**src/rtl/ff_write_arbiter_pkg.sv**
```systemverilog
// Shared definitions for the ff_write_arbiter block.
//   arb_state_e  : two-state arbiter FSM encoding (IDLE / OWN)
//   DEF_*        : default parameter values for the top level
package ff_write_arbiter_pkg;

  typedef enum logic {
    ST_IDLE = 1'b0,
    ST_OWN  = 1'b1
  } arb_state_e;

  localparam int DEF_NREQ     = 4;
  localparam int DEF_WIDTH    = 8;
  localparam int DEF_MAX_HOLD = 4;

endpackage

```
**src/rtl/ff_write_arbiter_rr_pick.sv**
```systemverilog
// Combinational round-robin picker.
//   i_req     : request vector, one bit per requester
//   i_rr_ptr  : index of the most recent grantee (lowest priority)
//   o_pick    : first requester with req set, searching upward from i_rr_ptr+1 with wrap
//   o_any_req : at least one request bit is set
module ff_write_arbiter_rr_pick #(
  parameter int NREQ = 4,
  parameter int PW   = $clog2(NREQ)
) (
  input  logic [NREQ-1:0] i_req,
  input  logic [PW-1:0]   i_rr_ptr,
  output logic [PW-1:0]   o_pick,
  output logic            o_any_req
);

  function automatic logic [PW-1:0] wrap_idx(input int v);
    return PW'(v % NREQ);
  endfunction

  // Walk from the farthest candidate to the nearest so the nearest set bit
  // overwrites the others and ends up as the pick.
  always_comb begin
    o_pick    = '0;
    o_any_req = 1'b0;
    for (int k = NREQ; k >= 1; k--) begin
      if (i_req[wrap_idx(int'(i_rr_ptr) + k)]) begin
        o_pick    = wrap_idx(int'(i_rr_ptr) + k);
        o_any_req = 1'b1;
      end
    end
  end

endmodule

```
**src/rtl/ff_write_arbiter.sv**
```systemverilog
// Round-robin arbiter sharing one WIDTH-bit register among NREQ requesters.
//   clk, rst  : clock, synchronous active-high reset
//   req       : per-requester level request
//   wr_data   : packed data words, requester i at [i*WIDTH +: WIDTH]
//   wr_last   : per-requester "final word" marker
//   gnt       : registered one-hot grant (zero when idle)
//   owner     : current or most recent grantee
//   busy      : high while a grant is held
//   q         : shared register
//   q_valid   : sticky, set by the first write after reset
module ff_write_arbiter
  import ff_write_arbiter_pkg::*;
#(
  parameter int NREQ     = DEF_NREQ,
  parameter int WIDTH    = DEF_WIDTH,
  parameter int MAX_HOLD = DEF_MAX_HOLD
) (
  input  logic                    clk,
  input  logic                    rst,
  input  logic [NREQ-1:0]         req,
  input  logic [NREQ*WIDTH-1:0]   wr_data,
  input  logic [NREQ-1:0]         wr_last,
  output logic [NREQ-1:0]         gnt,
  output logic [$clog2(NREQ)-1:0] owner,
  output logic                    busy,
  output logic [WIDTH-1:0]        q,
  output logic                    q_valid
);

  localparam int PW = $clog2(NREQ);
  localparam int HW = $clog2(MAX_HOLD + 1);

  arb_state_e        r_state, w_state_nxt;
  logic [NREQ-1:0]   r_gnt, w_gnt_nxt;
  logic [PW-1:0]     r_owner, w_owner_nxt;
  logic [PW-1:0]     r_rr_ptr, w_rr_nxt;
  logic [HW-1:0]     r_hold_cnt, w_hold_nxt;
  logic [WIDTH-1:0]  r_q, w_q_nxt;
  logic              r_q_valid, w_qv_nxt;

  logic [PW-1:0]     w_pick;
  logic              w_any_req;
  logic              w_wr;
  logic              w_final;
  logic [WIDTH-1:0]  w_data_arr [NREQ];

  for (genvar g = 0; g < NREQ; g++) begin : g_split
    assign w_data_arr[g] = wr_data[g*WIDTH +: WIDTH];
  end

  ff_write_arbiter_rr_pick #(.NREQ(NREQ), .PW(PW)) u_pick (
    .i_req     (req),
    .i_rr_ptr  (r_rr_ptr),
    .o_pick    (w_pick),
    .o_any_req (w_any_req)
  );

  // The owner writes exactly in the cycles it keeps its request up.
  assign w_wr    = (r_state == ST_OWN) && req[r_owner];
  // Last write of this grant: requester says so, or the hold limit is reached.
  assign w_final = wr_last[r_owner] || (r_hold_cnt == HW'(MAX_HOLD - 1));

  // State register
  always_ff @(posedge clk) begin
    if (rst) r_state <= ST_IDLE;
    else     r_state <= w_state_nxt;
  end

  // Next-state logic
  always_comb begin
    w_state_nxt = r_state;
    unique case (r_state)
      ST_IDLE: if (w_any_req)         w_state_nxt = ST_OWN;
      ST_OWN:  if (!w_wr || w_final)  w_state_nxt = ST_IDLE;
      default:                        w_state_nxt = ST_IDLE;
    endcase
  end

  // Output / datapath next values; everything lands in flops below so no
  // input reaches an output combinationally.
  always_comb begin
    w_gnt_nxt   = '0;
    w_owner_nxt = r_owner;
    w_rr_nxt    = r_rr_ptr;
    w_hold_nxt  = r_hold_cnt;
    w_q_nxt     = r_q;
    w_qv_nxt    = r_q_valid;
    unique case (r_state)
      ST_IDLE: begin
        if (w_any_req) begin
          w_gnt_nxt   = NREQ'(1) << w_pick;
          w_owner_nxt = w_pick;
          w_rr_nxt    = w_pick;
          w_hold_nxt  = '0;
        end
      end
      ST_OWN: begin
        if (w_wr) begin
          w_q_nxt    = w_data_arr[r_owner];
          w_qv_nxt   = 1'b1;
          w_hold_nxt = r_hold_cnt + HW'(1);
          if (!w_final) w_gnt_nxt = r_gnt;
        end
      end
      default: ;
    endcase
  end

  always_ff @(posedge clk) begin
    if (rst) begin
      r_gnt      <= '0;
      r_owner    <= '0;
      r_rr_ptr   <= PW'(NREQ - 1);  // requester 0 gets first priority
      r_hold_cnt <= '0;
      r_q        <= '0;
      r_q_valid  <= 1'b0;
    end else begin
      r_gnt      <= w_gnt_nxt;
      r_owner    <= w_owner_nxt;
      r_rr_ptr   <= w_rr_nxt;
      r_hold_cnt <= w_hold_nxt;
      r_q        <= w_q_nxt;
      r_q_valid  <= w_qv_nxt;
    end
  end

  assign gnt     = r_gnt;
  assign owner   = r_owner;
  assign busy    = (r_state == ST_OWN);
  assign q       = r_q;
  assign q_valid = r_q_valid;

endmodule

```
**config.mk**
```make
export PLATFORM = ihp-sg13g2
export DESIGN_NAME = ff_write_arbiter
export DESIGN_NICKNAME = d
export VERILOG_FILES = /design/src/rtl/ff_write_arbiter_pkg.sv /design/src/rtl/ff_write_arbiter_rr_pick.sv /design/src/rtl/ff_write_arbiter.sv
export SDC_FILE = /design/constraint.sdc
export NUM_CORES = 1
export LEC_CHECK = 0
export ABC_CLOCK_PERIOD_IN_PS = 1300
export BUFFER_PORTS_ARGS = -buffer_cell sg13g2_buf_4
export CORE_MARGIN = 25
export CORE_UTILIZATION = 40
export DETAILED_ROUTE_END_ITERATION = 16
export HOLD_SLACK_MARGIN = 0.12
export PLACE_DENSITY = 0.67
export SETUP_SLACK_MARGIN = 0.2
export SLEW_MARGIN = 20
export SYNTH_ARGS = -nofsm -noshare
export SYNTH_HDL_FRONTEND = slang
export SYNTH_SLANG_ARGS = --single-unit
```
**constraint.sdc**
```tcl
create_clock -name clk -period 1.3 [get_ports clk]
set_input_delay 0.13 -clock clk [delete_from_list [all_inputs] [get_ports clk]]
set_output_delay 0.13 -clock clk [all_outputs]
set_load 0.02 [all_outputs]
```
==> results.md, run 1 <==
* H-tree depth at 2
* Hold Vio Cnt, Final at 0
* CTS buffer count at 5
* Die Y at ~130 um
* Post-detail-place hpwl at around 5000 um
* Final setup TNS at 0 ns
* Core box area at 5810 um2
* Vias per std cell at 5.39
* Root Driver: buf_4
* Leak at 172 nW
* Die width at 127 um
* DRC viols at 0
* Avg Inst Size Synth at 18.4 um2
* Slew HR at a little over 90%
* Number of global-route vias before repair at 1,275
* Worst vdd ir at around 0.0080 V
* # fillers at 312
* Largest net degree at the start of global routing at 9
* Max-slew violation count at 0
* Max-cap violation count at 0
* CP required at approximately 1.4 ns
* Clock skew at around 0.0035 ns
* Port Buf Inserts at 57
* CP max FO at 6
* Fraction of layout cells with a size suffix above 1 at 40.7%
* I/O pin total at 58
* Post-Synthesis Cells at 130
* Synthesized flop and latch total at 21
* GR Util All Layers at under 10%
* Setup violators final at 0
* Worst EP arrival at approximately 1.1 ns
* Multi-input gate area at ~1200 um2
* Synth unique cells at 28
* GRT overflow at 0
* Fin nets at around 260
* Unrepaired setup endpoints after global routing: no
* Initial antenna violation count at 0
* Post-DRT Antenna Nets at 0
* Area grow syn2layout at 43.7%
* Total die area at 16,200 um2
* Post-Syn Area at 2400 um2
* Highest clock rate at just under 1 GHz
* Clock-pin slew on the worst setup and hold paths at 0.04 ns
* Well Taps at 0
* Antenna Cells at 0
* WL/cell at between 20 and 30 um
* Power per cell area at between 400 and 500 nW/um2
* Initial cell density of the core at slightly above 40%
* Register area at 1030 um2
* Seq/Total Area, Yosys at a little over two fifths
* CP Launch Type: flip-flop
* DRT Pass-1 Iters at 4
* Floorplan row count at 20
* DRT iter0 DRCs at 78
* Placer congestion estimate at between 0.5 and 0.6
* Routed WL at between 5000 and 6000 um
* Hold Crit Class: in -> reg
* Kind of critical path: reg -> reg
* Max clock buf depth at 2
* Clock latency on the worst-skew pair at 0.19 ns
* Worst Tran Pin Value at 0.233 ns
* Sink Count at 21
* Pwr Total at 0.00171 W
* Status: completed
* Worst setup EP type: flip-flop
* Final hold slack at 0.257 ns
* CTS tree: built
* Vias at 1,165
* Final period util at 78.2%
* Tmin final at 1.02 ns
* Max-fanout violation count at 0
* Warnings from Yosys at 1
* First-pass GRT wire length at 9000 um
-- metal layers --
metal | wire (um) | GRT usage [%] | share of wire (%)
Metal3 | 2050 | 7.00 | 35
Metal4 | 64 | 0 | 1.1
Metal2 | 3740 | 14.8 | 64
Metal5 | 0 | 0 | 0
-- flip-flops by register name, indices dropped and copies added, names as in the netlist --
signal	count
gnt	4
q_valid	1
owner	2
busy	1
r_rr_ptr	2
q	8
r_hold_cnt	3
-- logic make-up (layout without fill, tap and decap cells) --
kind of cell    count (synthesis)  in the layout  share of synthesized area (%)
flops                          21             21                           42.9
simple gates                   56             56                           22.8
compound gates                 27             27                           12.4
other cells                     1             21                          0.303
mux                            10             10                           15.9
buf+inv                        15             81                           5.68
-- synthesized netlist by cell type, drive strengths merged --
master   n  share of area (%)
nand2   20                7.4
nor2     3               0.91
nand2b   3                1.4
or3      1               0.53
and3     1               0.53
or2      3                1.1
nand3b   3                1.6
mux4    10                 16
nor3     1               0.38
and2     2               0.76
nor4     1               0.45
a21o     1               0.53
nand3    7                2.6
nand4    7                3.2
nor2b    3                1.3
or4      1               0.61
buf      8                4.1
inv      7                1.6
o21ai   13                4.9
tiehi    1               0.30
a21oi   13                7.0
dfrbpq  21                 43
-- worst max-delay path, stage by stage, from the launching register on --
cell and delay (ns):
dfrbpq_2 0.22, mux4_1 0.24, and2_2 0.18, buf_2 0.14, nand2_2 0.06, a21oi_2 0.06
-- per-stage QoR --
step | setup slack (ns) | utilization (%) | cell area (um2) | cells
2_1_floorplan | 0.276 | - | 2540 | 150
3_3_place_gp | 0.166 | 57.4 | 3330 | 207
3_5_place_dp | 0.140 | 57.4 | 3330 | 207
4_1_cts | 0.224 | 59.3 | 3440 | 216
5_1_grt | 0.205 | 59.3 | 3440 | 216
6_report | 0.284 | 59.3 | 3440 | 216
-- layout by cell type (no fill, tap or decap) --
cell type / count
nor3_1: 1
nor2b_1: 2
nor4_1: 1
nand3_1: 7
tiehi: 21
or2_1: 3
and2_2: 1
nand4_1: 7
or3_1: 1
nand2b_1: 2
nand2_2: 9
dfrbpq_2: 1
buf_4: 62
a21oi_1: 4
nand3b_1: 3
mux4_1: 10
o21ai_1: 13
buf_1: 5
nand2b_2: 1
dlygate4sd3_1: 1
and3_2: 1
or4_1: 1
a21o_1: 1
buf_2: 3
nor2_1: 3
inv_1: 10
nand2_1: 11
nor2b_2: 1
dfrbpq_1: 20
a21oi_2: 9
and2_1: 1
-- report_power, final --
| part | total [W] | internal (W) | switching, W |
|---|---|---|---|
| Clock | 0.000300 | 0.000149 | 0.000151 |
| Combinational | 0.000428 | 0.000239 | 0.000189 |
| Sequential | 0.000979 | 0.000946 | 0.0000331 |
-- final cells by class --
cell class	instances	area share (%)
flip-flops and latches	21	29.9
clock buffers	5	2.11
inverters	7	1.11
repair buffers	66	26.3
multi-input cells	93	35.6
tie cells	21	4.43
clock inverters	3	0.474
-- path summary, 6_finish.rpt --
check	startpoint	end	slack, ns	cells after the start
worst min register to register	gnt[2]	gnt[2]	0.30	2
worst min-delay path	req[1]	gnt[2]	0.26	4
worst max-delay path	owner[0]	q[7]	0.28	5
worst max register to register	owner[0]	q[7]	0.28	5
-- repair_timing --
item | 4_1_cts | 5_1_grt
endpoints found under the setup margin | 8 | 8
cloned | 0 | 0
hold buffers | 1 | 0
gates resized for setup | 3 | 1
setup buffers | 0 | 0
pin swaps | 0 | 0
hold endpoints to repair | 4 | 0
Power figures use the tool's default switching activity.
==> run 2: changes to the inputs <==
--- a/config.mk
+++ b/config.mk
@@ -5,13 +5,14 @@
 export SDC_FILE = /design/constraint.sdc
 export NUM_CORES = 1
 export LEC_CHECK = 0
-export ABC_CLOCK_PERIOD_IN_PS = 1300
+export ABC_AREA = 1
+export ABC_CLOCK_PERIOD_IN_PS = 800
 export BUFFER_PORTS_ARGS = -buffer_cell sg13g2_buf_4
 export CORE_MARGIN = 25
 export CORE_UTILIZATION = 40
 export DETAILED_ROUTE_END_ITERATION = 16
 export HOLD_SLACK_MARGIN = 0.12
-export PLACE_DENSITY = 0.67
+export PLACE_DENSITY = 0.68
 export SETUP_SLACK_MARGIN = 0.2
 export SLEW_MARGIN = 20
 export SYNTH_ARGS = -nofsm -noshare
==> constraint.sdc (replaced) <==
create_clock -name clk -period 0.8 [get_ports clk]
set_input_delay 0.08 -clock clk [delete_from_list [all_inputs] [get_ports clk]]
set_output_delay 0.08 -clock clk [all_outputs]
set_load 0.02 [all_outputs]
==> run 2 against run 1 <==
Compared with the run above: the flow now finishes with violations (negative setup slack); critical path depth rose by 6; fmax shrank 11%; non-clock buffer count up 57; power rose to 3.7 times the previous value; global-route usage rose by 0.38 points; sequential cell count stayed put; cell count grew 61%; register-to-register slack got worse by 0.63 ns; area after synthesis grew 12%; sequential share of layout area fell by 6.8 points; critical endpoint is now gnt[3].
==> results.md, run 2 <==
* Most frequent cells in the layout: buf_4 (62), buf_1 (41), a21oi_1 (31) (was buf_4 (62), tiehi (21), dfrbpq_1 (20))
* GRT overflow at 0 (unchanged)
* Die width at 132 um (was 127 um)
* Most frequent cell after synthesis: a21oi_1 (was dfrbpq_1)
* Synthesized flop and latch total at 21 (unchanged)
* CTS tree: built (unchanged)
* Root Driver: buf_4 (unchanged)
* Crit-path leading delay family: simple AND/OR/NAND/NOR gates (was multiplexers)
* Well Taps at 0 (unchanged)
* Power per cell area at 1390 nW/um2 (was 496 nW/um2)
* Vias at 1,732 (was 1,165)
* Area after DPL at 4010 um2 (was 3330 um2)
* Largest net degree at the start of global routing at 9 (unchanged)
* Worst Tran Pin Value at 0.194 ns (was 0.233 ns)
* Antenna Cells at 0 (unchanged)
* Design Area, Final at 4540 um2 (was 3440 um2)
* CP Launch Type: flip-flop (unchanged)
* GR Util All Layers at 5.60% (was 5.21%)
* Final period util at 143% (was 78.2%)
* Sink Count at 21 (unchanged)
* PnR worst setup slack at -0.343 ns (was 0.284 ns)
* WL/cell at 21.0 um (was 27.1 um)
* Unrepaired setup endpoints after global routing: yes (was no)
* Synth top area cells: dfrbpq_1 (38%), a21oi_1 (14%), nand2_1 (10%), o21ai_1 (8.8%), mux2_1 (5.4%) (was dfrbpq_1 (43%), mux4_1 (16%), a21oi_2 (5.5%), o21ai_1 (4.9%), nand2_2 (4.1%))
* Slew HR at 92.3% (was 90.7%)
* Core box area at 6440 um2 (was 5810 um2)
* Max-cap violation count at 0 (unchanged)
* Post-synth top cells: a21oi_1 (40), nand2_1 (37), inv_1 (26), o21ai_1 (26), dfrbpq_1 (21) (was dfrbpq_1 (21), o21ai_1 (13), nand2_1 (11))
* Placer congestion estimate at 0.527 (was 0.515)
* Routed WL at 7320 um (was 5850 um)
* Tmin final at 1.14 ns (was 1.02 ns)
* Initial antenna violation count at 0 (unchanged)
* First-pass GRT wire length at 11,100 um (was 9000 um)
* Main synth FF type: dfrbpq_1 (unchanged)
* Fin nets at 389 (was 257)
* Synth unique cells at 23 (was 28)
* Worst setup EP type: flip-flop (unchanged)
* I/O pin total at 58 (unchanged)
* # fillers at 334 (was 312)
* Hold Crit Class: in -> reg (unchanged)
* Slowest CP cell: dfrbpq_2 (was mux4_1)
* Failing checks: negative setup slack
* Warnings from Yosys at 1 (unchanged)
* Initial cell density of the core at 41.6% (was 41.3%)
* CP required at 0.86 ns (was 1.38 ns)
* DRC viols at 0 (unchanged)
* Max stage delay on crit path at 0.20 ns (was 0.24 ns)
* Port Buf Inserts at 57 (unchanged)
* Highest clock rate at 0.875 GHz (was 0.984 GHz)
* Die Y at 132 um (was 127 um)
* Commonest non-fill, non-tap cell in the layout: buf_4 (unchanged)
* Status: finished with violations (was completed)
* Post-Syn Area at 2680 um2 (was 2400 um2)
* Area grow syn2layout at 69.4% (was 43.7%)
* Kind of critical path: reg -> reg (unchanged)
* Max-fanout violation count at 0 (unchanged)
* Hold Vio Cnt, Final at 0 (unchanged)
* Top cell type by total area after synthesis: dfrbpq_1 (unchanged)
* CP bufs+invs at 2 (was 1)
* Post-DRT Antenna Nets at 0 (unchanged)
* Max clock buf depth at 2 (unchanged)
* CTS buffer count at 5 (unchanged)
* Crit-path cells: buf_2 > buf_8 > xor2_1 > nor2_2 > nor2_2 > nand2_2 > nand2_2 > nand2_2 > nand2_2 > nand2_1 > a21oi_1 (was mux4_1 > and2_2 > buf_2 > nand2_2 > a21oi_2)
* DRT Pass-1 Iters at 4 (unchanged)
* Worst vdd ir at 0.0107 V (was 0.00801 V)
* Clock latency on the worst-skew pair at 0.19 ns (about the same)
* Post-Synthesis Cells at 206 (was 130)
* Most used cell, CP: nand2_2
* Fraction of layout cells with a size suffix above 1 at 44.8% (was 40.7%)
* Worst EP arrival at 1.20 ns (was 1.09 ns)
* Setup violators final at 21 (was 0)
* Clock-pin slew on the worst setup and hold paths at 0.04 ns (about the same)
* Setup WS pre-CTS at -0.336 ns (was 0.140 ns)
* Max reg flops at 8 (unchanged)
* Vias per std cell at 4.98 (was 5.39)
* Top cell type's share of synthesized area at 38.4% (was 42.9%)
* Floorplan row count at 21 (was 20)
* Number of global-route vias before repair at 1,816 (was 1,275)
* CP max FO at 3 (was 6)
* Clock skew at 0.00556 ns (was 0.00349 ns)
* Post-detail-place hpwl at 5800 um (was 5010 um)
* Leak at 156 nW (was 172 nW)
* Max-slew violation count at 0 (unchanged)
* Avg Inst Size Synth at 13.0 um2 (was 18.4 um2)
* Seq/Total Area, Yosys at 38.4% (was 42.9%)
* DRT iter0 DRCs at 67 (was 78)
* Worst R2R Setup Slack at -0.34 ns (was 0.28 ns)
* H-tree depth at 2 (unchanged)
* Total die area at 17,400 um2 (was 16,200 um2)
-- run 2: final timing paths --
| check | from | endpoint | depth (start not counted) |
|---|---|---|---|
| worst max register to register | r_rr_ptr[0] | gnt[3] | 11 |
| worst max-delay path | r_rr_ptr[0] | gnt[3] | 11 |
| worst min register to register | q_valid | q_valid | 2 |
| worst min-delay path | wr_data[28] | q[4] | 5 |
-- run 2: cell families (layout without fill, tap and decap cells) --
group | count (synthesis) | count (layout) | share of synthesized area, %
compound gates | 68 | 68 | 23.4
simple gates | 67 | 67 | 20.0
buf+inv | 39 | 161 | 11.4
flops | 21 | 21 | 38.4
mux | 8 | 8 | 5.41
xor+xnor | 2 | 2 | 1.08
other cells | 1 | 21 | 0.271
-- run 2: where the power goes --
group	switching (W)	internal [W]	total (W)
clock	0.000254	0.000242	0.000496
sequential	0.000180	0.00193	0.00211
combinational	0.00185	0.00184	0.00369
-- run 2: worst min-delay path, stage by stage --
cell and delay, ns:
buf_4 0.06, inv_1 0.03, a21oi_1 0.06, a21oi_1 0.04, a21oi_1 0.06
-- run 2: metal layers --
metal | global-route usage [%] | wire (um)
Metal5 | 0 | 12
Metal4 | 0 | 77
Metal3 | 8.48 | 2880
Metal2 | 14.6 | 4350
-- run 2: final cells by class --
| cell class | count | area [um2] | share of cell area [%] |
|---|---|---|---|
| repair buffers | 123 | 1550 | 34.1 |
| multi-input cells | 145 | 1510 | 33.2 |
| flip-flops and latches | 21 | 1050 | 23.1 |
| inverters | 30 | 192 | 4.23 |
| tie cells | 21 | 152 | 3.36 |
| clock buffers | 5 | 72.6 | 1.60 |
| clock inverters | 3 | 16.3 | 0.360 |
-- run 2: timing repair --
item | in CTS | in global routing
pin swaps | 17 | 7
setup buffers | 11 | 6
setup endpoints to repair | 24 | 34
hold buffers | 1 | 0
endpoints found under the hold margin | 2 | 0
resized for setup | 40 | 31
-- run 2: metrics by stage --
| step | util (%) | total power (W) | hold slack (ns) | instances | setup TNS, ns |
|---|---|---|---|---|---|
| 2_1_floorplan | - | 0.00385 | 0.270 | 226 | -3.25 |
| 5_1_grt | 70.5 | 0.00672 | 0.180 | 348 | -6.69 |
| 3_5_place_dp | 62.2 | 0.00497 | 0.220 | 322 | -4.91 |
| 6_report | 70.5 | 0.00630 | 0.166 | 348 | -5.27 |
| 4_1_cts | 67.9 | 0.00601 | 0.160 | 342 | -4.41 |
| 3_3_place_gp | 62.2 | 0.00492 | 0.219 | 322 | -4.57 |
==> run 3: changes to the inputs <==
--- a/config.mk
+++ b/config.mk
@@ -6,14 +6,15 @@
 export NUM_CORES = 1
 export LEC_CHECK = 0
 export ABC_AREA = 1
-export ABC_CLOCK_PERIOD_IN_PS = 800
+export ABC_CLOCK_PERIOD_IN_PS = 1000
 export BUFFER_PORTS_ARGS = -buffer_cell sg13g2_buf_4
-export CORE_MARGIN = 25
+export CORE_MARGIN = 17
 export CORE_UTILIZATION = 40
 export DETAILED_ROUTE_END_ITERATION = 16
 export HOLD_SLACK_MARGIN = 0.12
 export PLACE_DENSITY = 0.68
 export SETUP_SLACK_MARGIN = 0.2
+export SKIP_LAST_GASP = 1
 export SLEW_MARGIN = 20
 export SYNTH_ARGS = -nofsm -noshare
 export SYNTH_HDL_FRONTEND = slang
==> constraint.sdc (replaced) <==
create_clock -name clk -period 1 [get_ports clk]
set_input_delay 0.1 -clock clk [delete_from_list [all_inputs] [get_ports clk]]
set_output_delay 0.1 -clock clk [all_outputs]
set_load 0.02 [all_outputs]
==> run 3 against run 2 <==
Compared with the run above: the flow still finishes with violations (negative setup slack); core utilization down 2.5 points; critical path depth grew 2; clock power is 20% lower; hold slack got worse by 0.025 ns; clock skew down 0.0019 ns.
==> results.md, run 3 (synthesized netlist as in run 2, its figures left out) <==
* Worst R2R Setup Slack at -0.19 ns (was -0.34 ns)
* Failing checks: negative setup slack (unchanged)
* Floorplan row count at 21 (unchanged)
* Tmin final at 1.19 ns (was 1.14 ns)
* Number of global-route vias before repair at 1,745 (was 1,816)
* Max clock buf depth at 2 (unchanged)
* Max-fanout violation count at 0 (unchanged)
* Final period util at 119% (was 143%)
* Placer congestion estimate at 0.513 (was 0.527)
* CP max FO at 5 (was 3)
* I/O pin total at 58 (unchanged)
* Unrepaired setup endpoints after global routing: yes (unchanged)
* Initial cell density of the core at 41.4% (was 41.6%)
* Hold Crit Class: in -> reg (unchanged)
* Clock skew at 0.00366 ns (was 0.00556 ns)
* Post-detail-place hpwl at 5350 um (was 5800 um)
* Clock-pin slew on the worst setup and hold paths at 0.05 ns (was 0.04 ns)
* Fin nets at 382 (was 389)
* Setup WS pre-CTS at -0.144 ns (was -0.336 ns)
* CP Launch Type: flip-flop (unchanged)
* DRT iter0 DRCs at 55 (was 67)
* Max stage delay on crit path at 0.23 ns (was 0.20 ns)
* Power per cell area at 1110 nW/um2 (was 1390 nW/um2)
* H-tree depth at 2 (unchanged)
* Hold Vio Cnt, Final at 0 (unchanged)
* Sink Count at 21 (unchanged)
* Die Y at 116 um (was 132 um)
* Status: finished with violations (unchanged)
* Slowest CP cell: dfrbpq_2 (unchanged)
* Fraction of layout cells with a size suffix above 1 at 39.0% (was 44.8%)
* Clock latency on the worst-skew pair at 0.19 ns (about the same)
* Setup violators final at 12 (was 21)
* Kind of critical path: reg -> reg (unchanged)
* Port Buf Inserts at 57 (unchanged)
* Crit-path cells: buf_8 > inv_8 > nand2_2 > nand2_2 > nor2_2 > inv_1 > o21ai_1 > buf_2 > inv_2 > nor2_2 > inv_2 > a21oi_2 > nor2_1 (was buf_2 > buf_8 > xor2_1 > nor2_2 > nor2_2 > nand2_2 > nand2_2 > nand2_2 > nand2_2 > nand2_1 > a21oi_1)
* Vias at 1,688 (was 1,732)
* Routed WL at 6920 um (was 7320 um)
* Max reg flops at 8 (unchanged)
* GR Util All Layers at 6.85% (was 5.60%)
* CP required at 1.08 ns (was 0.86 ns)
* Max-cap violation count at 0 (unchanged)
* Final core utilization at 68.0% (was 70.5%)
* Leak at 160 nW (was 156 nW)
* Final hold slack at 0.142 ns (was 0.166 ns)
* Worst Tran Pin Value at 0.202 ns (was 0.194 ns)
* Initial antenna violation count at 0 (unchanged)
* Slew HR at 91.9% (was 92.3%)
* WL/cell at 20.3 um (was 21.0 um)
* Worst EP arrival at 1.27 ns (was 1.20 ns)
* DRC viols at 0 (unchanged)
* Post-DRT Antenna Nets at 0 (unchanged)
* GRT overflow at 0 (unchanged)
* Core box area at 6480 um2 (was 6440 um2)
* Root Driver: buf_4 (unchanged)
* DRT Pass-1 Iters at 4 (unchanged)
* Vias per std cell at 4.95 (was 4.98)
* Commonest non-fill, non-tap cell in the layout: buf_4 (unchanged)
* Area grow syn2layout at 64.2% (was 69.4%)
* CTS tree: built (unchanged)
* Worst vdd ir at 0.0139 V (was 0.0107 V)
* Die width at 116 um (was 132 um)
* CTS buffer count at 5 (unchanged)
* Highest clock rate at 0.839 GHz (was 0.875 GHz)
* Largest net degree at the start of global routing at 9 (unchanged)
* Total die area at 13,400 um2 (was 17,400 um2)
* Most frequent cells in the layout: buf_4 (65), buf_1 (37), a21oi_1 (32) (was buf_4 (62), buf_1 (41), a21oi_1 (31))
* First-pass GRT wire length at 10,600 um (was 11,100 um)
* Antenna Cells at 0 (unchanged)
* Max-slew violation count at 0 (unchanged)
* Worst setup EP type: flip-flop (unchanged)
* PnR worst setup slack at -0.192 ns (was -0.343 ns)
* Well Taps at 0 (unchanged)
## run 3: changes by cell type in the layout (fill, tap and decap cells not counted), sizes merged
cell         previous run  this run
dlygate4sd3             1         2
buf                   127       119
## run 3: what timing repair did
| item | CTS | global route |
|---|---|---|
| setup buffers | 9 | 7 |
| endpoints found under the hold margin | 2 | 2 |
| setup endpoints to repair | 21 | 21 |
| gates resized for setup | 20 | 22 |
| pin swaps | 8 | 7 |
## run 3: path summary, 6_finish.rpt
check	end	cells after the start	from
min reg2reg	r_hold_cnt[1]	2	r_hold_cnt[1]
max reg2reg	r_hold_cnt[1]	13	r_rr_ptr[0]
min	r_rr_ptr[1]	3	rst
max	r_hold_cnt[1]	13	r_rr_ptr[0]
## run 3: cell type report
| cell class | count | area, um2 |
|---|---|---|
| Clock buffer | 5 | 72.6 |
| Timing Repair Buffer | 116 | 1460 |
| Inverter | 30 | 192 |
| Sequential cell | 21 | 1030 |
| Multi-Input combinational cell | 145 | 1470 |
| Clock inverter | 3 | 16.3 |
| Tie cell | 21 | 152 |
| Fill cell | 361 | 2070 |
## run 3: metal layers
layer / part of all wire, % / global-route usage [%] / up-vias / routed length, um
Metal2: 61 / 18.9 / 716 / 4190
Metal1: - / - / 937 / -
Metal3: 37 / 9.71 / 35 / 2590
Metal5: 0 / 0 / - / 0
Metal4: 2.0 / 0 / 0 / 137
## run 3: metrics by stage
step | std cells | instance area [um2] | setup TNS, ns | power, W
after floorplan | 226 | 2880 | -0.132 | 0.00308
after global routing | 341 | 4400 | -3.01 | 0.00519
after global placement | 315 | 3950 | -1.06 | 0.00392
final | 341 | 4400 | -1.73 | 0.00488
after detailed placement | 315 | 3950 | -1.23 | 0.00395
after CTS | 332 | 4190 | -1.04 | 0.00456
## run 3: worst max-delay path: cells and delay by family, from the launching register on
kind	cells	cell delay, ns
AND/OR/NAND/NOR	5	0.29
buffers and inverters	6	0.38
AO/OA/AOI/OAI	2	0.18
flip-flops	1	0.23
## run 3: where the power goes
| group | total [W] | internal (W) | switching, W |
|---|---|---|---|
| Combinational | 0.00280 | 0.00140 | 0.00141 |
| Sequential | 0.00168 | 0.00152 | 0.000152 |
| Clock | 0.000396 | 0.000193 | 0.000202 |
